`config.mk`:
```
export PLATFORM = ihp-sg13g2
export DESIGN_NAME = updown_mod_counter
export DESIGN_NICKNAME = d
export VERILOG_FILES = /design/src/rtl/updown_mod_counter.sv
export SDC_FILE = /design/constraint.sdc
export NUM_CORES = 1
export LEC_CHECK = 0
export BUFFER_PORTS_ARGS = -buffer_cell sg13g2_buf_2
export CAP_MARGIN = 20
export CORE_AREA = 22 22 85 88
export DETAILED_ROUTE_END_ITERATION = 10
export DIE_AREA = 0 0 107 110
export PLACE_DENSITY = 0.49
export SYNTH_ARGS = -nofsm -noshare
export SYNTH_HDL_FRONTEND = slang
export SYNTH_SLANG_ARGS = --single-unit
```
`constraint.sdc`:
```
create_clock -name clk -period 1 [get_ports clk]
set_input_delay 0.05 -clock clk [delete_from_list [all_inputs] [get_ports clk]]
set_output_delay 0.05 -clock clk [all_outputs]
set_load 0.02 [all_outputs]
```
`src/rtl/updown_mod_counter.sv`:
```
// Synchronous loadable up/down modulo-MODULUS counter with IDLE/RUN/DONE control and a registered terminal-count pulse.
// Define UPDOWN_GRAY_OUT_EN to add a registered Gray-coded copy of the count on port q_gray.
module updown_mod_counter #(
  parameter int WIDTH   = 4,
  parameter int MODULUS = 10
) (
  input  logic             clk,
  input  logic             rst,
  input  logic             en,
  input  logic             up,
  input  logic             load,
  input  logic [WIDTH-1:0] din,
  input  logic             oneshot,
  input  logic             start,
  output logic [WIDTH-1:0] q,
`ifdef UPDOWN_GRAY_OUT_EN
  output logic [WIDTH-1:0] q_gray,
`endif
  output logic             tc,
  output logic             busy,
  output logic             done
);

  typedef enum logic [1:0] {
    IDLE = 2'd0,
    RUN  = 2'd1,
    DONE = 2'd2
  } state_t;

  // MODULUS may equal 2**WIDTH, so the saturation compare needs one extra bit.
  localparam logic [WIDTH-1:0] MAX_Q   = WIDTH'(MODULUS - 1);
  localparam logic [WIDTH:0]   MOD_EXT = (WIDTH + 1)'(MODULUS);

  state_t           state_q, state_d;
  logic [WIDTH-1:0] q_q, q_d;
  logic             tc_q, tc_d;
  logic [WIDTH-1:0] term_val;
  logic [WIDTH-1:0] din_sat;

  assign term_val = up ? MAX_Q : '0;
  assign din_sat  = ({1'b0, din} >= MOD_EXT) ? MAX_Q : din;

  // NOTE: every signal gets a default before the branches so no path leaves it unassigned (no latch).
  always_comb begin
    state_d = state_q;
    q_d     = q_q;
    tc_d    = 1'b0;
    if (load) begin
      q_d     = din_sat;
      state_d = IDLE;
    end else if (start && state_q != RUN) begin
      state_d = RUN;
      if (state_q == DONE) q_d = up ? '0 : MAX_Q;
    end else if (state_q == RUN && en) begin
      if (q_q == term_val) begin
        tc_d = 1'b1;
        if (oneshot) state_d = DONE;
        else         q_d     = up ? '0 : MAX_Q;
      end else begin
        q_d = up ? q_q + WIDTH'(1) : q_q - WIDTH'(1);
      end
    end
  end

  // NOTE: sequential state uses non-blocking assignments so all registers update from pre-edge values.
  always_ff @(posedge clk or negedge rst) begin
    if (!rst) begin
      state_q <= IDLE;
      q_q     <= '0;
      tc_q    <= 1'b0;
    end else begin
      state_q <= state_d;
      q_q     <= q_d;
      tc_q    <= tc_d;
    end
  end

`ifdef UPDOWN_GRAY_OUT_EN
  // Encoded from the next count so q and q_gray always describe the same value.
  logic [WIDTH-1:0] gray_q;
  always_ff @(posedge clk or negedge rst) begin
    if (!rst) gray_q <= '0;
    else      gray_q <= (q_d >> 1) ^ q_d;
  end
  assign q_gray = gray_q;
`endif

  assign q    = q_q;
  assign tc   = tc_q;
  assign busy = (state_q == RUN);
  assign done = (state_q == DONE);

endmodule

```
==> run summary, run 1 <==
Reg power frac: 52.1%
Antenna diodes: 0
core area: 4041 µm²
internal power: 610.6 µW
Synth warnings: 1
routing usage on Metal4: 0%
crit end category: flip-flop
die area: 11770 µm²
DRC: 0
vias in the first global route: 631
CP most frequent cell: o21ai_1
library cells used by synthesis: 23
RSZ-0062 raised after global routing: true
dpl ws: 23.78 ps
Sw Share: 27.67%
Seq/Total Area, Yosys: 33.34%
DR iter-0 viols: 22
Die X: 107 µm
Wirelength per Cell: 23.35 µm
Worst Path Required: 1020 ps
PnR worst setup slack: 32.45 ps
CTS Buf Count: 3
Worst path max stage delay: 220 ps
crit-path max FO: 7
routability cong.: 0.4562
hpwl dp: 1919 µm
detailed-route via count: 578
syn_area_per_cell: 14.91 µm²
Final min period: 967.6 ps
top-level port count: 18
Hold Vio Cnt, Final: 0
# H-tree levels: 1
Clk pwr share: 15.1%
num rows: 17
share of layout cells above drive strength 1: 32.67%
Slew Viols, Final: 0
CTS max path bufs: 2
WL Metal2: 1380 µm
most common cell after layout, fill and taps aside: buf_2
busiest layer in global routing: Metal2
crit-path cells: and3_1, nor2_1, o21ai_1, buf_4, buf_1, o21ai_1, o21ai_1
WL Metal3: 969 µm
GRT Util Overall: 2.974%
FF-to-FF End: q[1]$_DFFE_PN0P_
Slew HR: 91.83%
setup violators final: 0
status: complete, no violations
Crit path arrival time: 980 ps
Startpoint Class: flip-flop
nets@finish: 113
power per cell area: 667.7 nW/µm²
CTS tree: built
worst slew pin tran: 204.9 ps
ANT nets after route: 0
Metal4 WL post-DR: 8 µm
GRT Metal3 Usage: 4.490%
Layout area overhead: 22.93%
reg-to-reg startpoint: q[0]$_DFFE_PN0P_
setup TNS: 0 ps
Metal2 GRT Util: 7.761%
GR Overflow Total: 0
number of synthesized register bits: 7
largest net degree at the start of global routing: 9
Netlist Area Pre-Place: 1029 µm²
FF-to-FF path depth: 7
initial antenna violation count: 0
Period Utilization, post-route: 96.76%
Setup Crit Path Kind: flip-flop to flip-flop
Synth Instances: 69
worst hold margin: 59.78 ps
WL final: 2358 µm
first-pass GRT wire length: 3895 µm
Skew-Pair Late Insertion Delay: 150 ps
Max Cap Viol: 0
PortBufs: 17
crit path from: q[0]$_DFFE_PN0P_
crit path to: q[1]$_DFFE_PN0P_
Detailed Routing Iterations Pass 1: 4
Hold Path Class: input port to flip-flop
r2r setup slk: 30 ps
Hold Buf Count CTS: 0
Mapped Nets: 80
clock root buffer: buf_2
max-fanout violation count: 0
Crit-path slowest cell: dfrbpq_2
Clock Pin Slew Worst Setup and Hold Paths: 50 ps
FMAX: 1034 MHz
Clock Skew: 3.034 ps
Well Taps: 0
die height: 110 µm
via/cell ratio: 5.723
leakage: 177.8 nW
Worst IR Drop VDD: 1.192 mV
power share of the combinational group: 32.8%
clock sink count: 7
most frequent cells in the layout: buf_2 (21), o21ai_1 (11), buf_1 (11)
starting density of the core: 25.46%
Net Sw Power: 233.6 µW
==> Yosys cell counts <==
| cell type | number | area, µm² |
|---|---|---|
| dfrbpq_1 | 7 | 342.9 |
| a21o_1 | 1 | 12.70 |
| a22oi_1 | 3 | 32.55 |
| nor3_2 | 1 | 16.33 |
| inv_1 | 3 | 16.33 |
| xor2_1 | 2 | 29.03 |
| nand3_1 | 1 | 9.072 |
| or4_1 | 2 | 29.03 |
| and3_1 | 3 | 38.10 |
| inv_2 | 1 | 7.258 |
| nor4_1 | 3 | 32.66 |
| nor3_1 | 3 | 27.22 |
| buf_4 | 2 | 29.03 |
| o21ai_1 | 11 | 99.79 |
| nand2_1 | 1 | 7.258 |
| nand3b_1 | 2 | 25.40 |
| nor2b_1 | 5 | 45.36 |
| and2_1 | 1 | 9.072 |
| a21oi_1 | 4 | 36.29 |
| nand2b_1 | 1 | 9.072 |
| nor2_1 | 7 | 50.80 |
| buf_16 | 2 | 90.72 |
| nand4_1 | 3 | 32.66 |
==> critical path, delay by kind of cell (launching register included) <==
kind	cells	cell delay [ps]
AOI/OAI and AO/OA	3	220
buffers and inverters	2	210
DFF	1	220
and+or+nand+nor	2	190
==> cell families (layout without fill, tap and decap cells) <==
logic type                after synthesis  count (layout)  share of synthesized area, %
AOI/OAI and AO/OA                      19              19                         17.63
xor gates and xnor gates                2               2                         2.822
buffers and inverters                   8              40                         13.93
DFF                                     7               7                         33.34
and+or+nand+nor                        33              33                         32.28
==> worst min-delay path by stage <==
stage / start / end / depth (start not counted)
3_5_place_dp: oneshot / state_q[0]$_DFFE_PN0P_ / 2
4_1_cts: oneshot / state_q[0]$_DFFE_PN0P_ / 2
6_report: oneshot / state_q[0]$_DFFE_PN0P_ / 2
5_1_grt: oneshot / state_q[0]$_DFFE_PN0P_ / 2
3_3_place_gp: oneshot / state_q[0]$_DFFE_PN0P_ / 2
2_1_floorplan: oneshot / state_q[0]$_DFFE_PN0P_ / 1
==> power by group through the flow <==
| stage | Combinational, mW | Clock, mW | Sequential (mW) |
|---|---|---|---|
| after floorplan | 0.151 | 0 | 0.473 |
| after global placement | 0.267 | 0 | 0.442 |
| after detailed placement | 0.266 | 0 | 0.442 |
| after CTS | 0.268 | 0.133 | 0.437 |
| after global routing | 0.309 | 0.141 | 0.443 |
| final | 0.277 | 0.127 | 0.440 |
==> per-stage QoR <==
step	utilization [%]	power (mW)	area, µm²	instances
2_1_floorplan	-	0.6235	1032	69
3_3_place_gp	29.50	0.7084	1192	95
3_5_place_dp	29.50	0.7086	1192	95
4_1_cts	30.31	0.8373	1225	99
5_1_grt	31.30	0.8925	1265	101
6_report	31.30	0.8444	1265	101
==> layout make-up <==
type	instances	area, µm²
flip-flops and latches	7	350.2
clock buffers	3	27.22
multi-input cells	54	562.5
repair buffers	32	295.7
clock inverters	1	5.443
fillers	279	2776
inverters	4	23.59
==> routing by layer <==
layer   part of all wire [%]  vias up
Metal4                  0.34        0
Metal1                     -      318
Metal3                    41        6
Metal5                     0        -
Metal2                    59      254
==> registers in the layout (all words and copies together) (netlist names) <==
register  count
q             4
tc            1
state_q       2
==> what timing repair did <==
item	CTS	global route
endpoints found under the hold margin	0	0
setup buffers	0	2
endpoints found under the setup margin	0	4
resized for setup	0	6
Note: power is estimated with default switching activity, not from simulation.
==> inputs of run 2 (changes only) <==
--- a/config.mk
+++ b/config.mk
@@ -5,7 +5,7 @@
 export SDC_FILE = /design/constraint.sdc
 export NUM_CORES = 1
 export LEC_CHECK = 0
-export BUFFER_PORTS_ARGS = -buffer_cell sg13g2_buf_2
+export BUFFER_PORTS_ARGS = -buffer_cell sg13g2_buf_1
 export CAP_MARGIN = 20
 export CORE_AREA = 22 22 85 88
 export DETAILED_ROUTE_END_ITERATION = 10
==> constraint.sdc (replaced) <==
create_clock -name clk -period 0.8 [get_ports clk]
set_input_delay 0.04 -clock clk [delete_from_list [all_inputs] [get_ports clk]]
set_output_delay 0.04 -clock clk [all_outputs]
set_load 0.02 [all_outputs]
==> run 2 against run 1 <==
  * The run now ends with setup timing unresolved
  * Clock skew increased by 3.0 ps
  * Global-route usage about the same
  * Core utilization grew 3.1 points
  * Wire length rose by 2.5%
  * Flip-flop and latch count did not move
  * Hold slack improved by 77 ps
  * Largest power group unchanged
  * Highest routed layer is now Metal3
==> run summary, run 2 (synthesized netlist as in run 1, its figures left out) <==
status: complete, but fails checks
failing checks: setup timing
GRT Util Overall: 2.956% (-0.018 points)
Hold Path Depth: 3 (+1)
FF-to-FF End: q[2]$_DFFE_PN0P_
crit-path max FO: 6 (-1)
crit-path cells: and3_1, nor2_2, o21ai_1, buf_2, buf_1, o21ai_1
worst slew pin tran: 237.5 ps (+32.60 ps)
reg-to-reg startpoint: q[0]$_DFFE_PN0P_
detailed-route via count: 634 (+9.7%)
clock sink count: 7 (unchanged)
most common cell after layout, fill and taps aside: buf_1
routability cong.: 0.4855 (+6.4%)
setup TNS: -1012 ps (-1012 ps)
DRC: 0 (unchanged)
Antenna diodes: 0 (unchanged)
GR Overflow Total: 0 (unchanged)
hold_sp: oneshot
CTS tree: built
share of layout cells above drive strength 1: 21.67% (-11 points)
Worst Path Required: 830 ps (-190 ps)
FF-to-FF path depth: 6 (-1)
Startpoint Class: flip-flop
Hold Buf Count CTS: 0 (unchanged)
Crit path arrival time: 1020 ps (+40 ps)
nets@finish: 132 (+17%)
# H-tree levels: 1 (unchanged)
initial antenna violation count: 0 (unchanged)
WL Metal2: 1442 µm (+4.5%)
clock root buffer: buf_2
total placed instance area: 1288 µm² (+8.1%)
Layout fillers: 297 (+6.5%)
hpwl dp: 2050 µm (+6.8%)
largest net degree at the start of global routing: 8 (-1)
power per cell area: 775.9 nW/µm² (+16%)
max reg flops: 4 (unchanged)
dpl ws: -208.9 ps (-232.7 ps)
Layout area overhead: 35.27%
Worst path max stage delay: 220 ps (about the same)
die area: 11770 µm² (unchanged)
Hold Path Class: input port to flip-flop
Worst IR Drop VDD: 2.103 mV (+77%)
r2r setup slk: -190 ps (-220 ps)
Clock Skew: 6.002 ps (+2.968 ps)
most frequent cells in the layout: buf_1 (43), o21ai_1 (11), buf_2 (10)
top-level port count: 18 (unchanged)
Min-Delay Endpoint: state_q[0]$_DFFE_PN0P_
Crit-path slowest cell: dfrbpq_2
max-fanout violation count: 0 (unchanged)
vias in the first global route: 653 (+3.5%)
core area: 4041 µm² (unchanged)
crit path from: q[0]$_DFFE_PN0P_
CP most frequent cell: o21ai_1
final instance area: 1392 µm² (+10%)
Well Taps: 0 (unchanged)
WL final: 2418 µm (+2.5%)
Detailed Routing Iterations Pass 1: 3 (-1)
Slew HR: 90.53% (-1.3 points)
first-pass GRT wire length: 3801 µm (-2.4%)
die height: 110 µm (unchanged)
Max Cap Viol: 0 (unchanged)
setup violators final: 7 (+7)
crit end category: flip-flop
Setup Crit Path Kind: flip-flop to flip-flop
Clock Pin Slew Worst Setup and Hold Paths: 50 ps (about the same)
CTS max path bufs: 2 (unchanged)
starting density of the core: 25.46% (unchanged)
Final min period: 988.3 ps (+20.70 ps)
ANT nets after route: 0 (unchanged)
PortBufs: 17 (unchanged)
Final Util: 34.44% (+3.1 points)
WL Metal3: 976 µm (+0.72%)
FMAX: 1012 MHz (-2.1%)
RSZ-0062 raised after global routing: true
via/cell ratio: 5.283 (-7.7%)
num rows: 17 (unchanged)
leakage: 166.1 nW (-6.6%)
Wirelength per Cell: 20.15 µm (-14%)
Period Utilization, post-route: 123.5% (+27 points)
Hold Vio Cnt, Final: 0 (unchanged)
PnR worst setup slack: -188.3 ps (-220.7 ps)
DR iter-0 viols: 25 (+14%)
Skew-Pair Late Insertion Delay: 150 ps (about the same)
Slew Viols, Final: 0 (unchanged)
Metal4 WL post-DR: 0 µm (-100%)
Die X: 107 µm (unchanged)
Pwr Total: 1.080 mW (+28%)
CTS Buf Count: 3 (unchanged)
[run 2: cell count changes in the layout (fill, tap and decap cells not counted), sizes merged]
cell	change
buf	+19
[run 2: worst max path at each step]
stage	slack (ps)	endpoint	depth (start not counted)
after floorplan	-170	q[0]$_DFFE_PN0P_	7
after global placement	-190	q[3]$_DFFE_PN0P_	7
after detailed placement	-210	q[3]$_DFFE_PN0P_	7
after CTS	-180	q[2]$_DFFE_PN0P_	6
after global routing	-250	q[1]$_DFFE_PN0P_	6
final	-190	q[2]$_DFFE_PN0P_	6
[run 2: through the flow]
stage / cells / hold WS, ps
final: 120 / 137.0
after global routing: 120 / 138.6
after CTS: 120 / 131.0
after detailed placement: 112 / 284.9
after global placement: 112 / 284.9
after floorplan: 69 / 115.5
[run 2: final cells by class]
class	count	area, µm²	area share (%)
flip-flops and latches	7	353.8	25.42
clock buffers	3	27.22	1.956
inverters	4	23.59	1.695
clock inverters	1	5.443	0.3911
multi-input cells	54	582.4	41.85
repair buffers	51	399.2	28.68
[run 2: what timing repair did]
| item | CTS | global route |
|---|---|---|
| pin swaps | 10 | 3 |
| setup buffers | 4 | 0 |
| setup endpoints to repair | 7 | 8 |
| resized for setup | 6 | 3 |
[run 2: metal layers]
layer / global-route usage [%] / vias up / part of all wire (%)
Metal1: - / 356 / -
Metal2: 7.516 / 278 / 60
Metal3: 4.618 / 0 / 40
Metal4: 0 / 0 / 0
Metal5: 0 / - / 0
[run 2: where the power goes]
| part | internal [mW] | switching (mW) |
|---|---|---|
| logic | 0.166 | 0.203 |
| clock network | 0.0778 | 0.0798 |
| registers | 0.532 | 0.0210 |
[run 2: critical path, delay by kind of cell (launching register included)]
kind / cells / cell delay, ps
buf+inv: 2 / 250
compound gates: 2 / 220
flops: 1 / 220
simple gates: 2 / 180
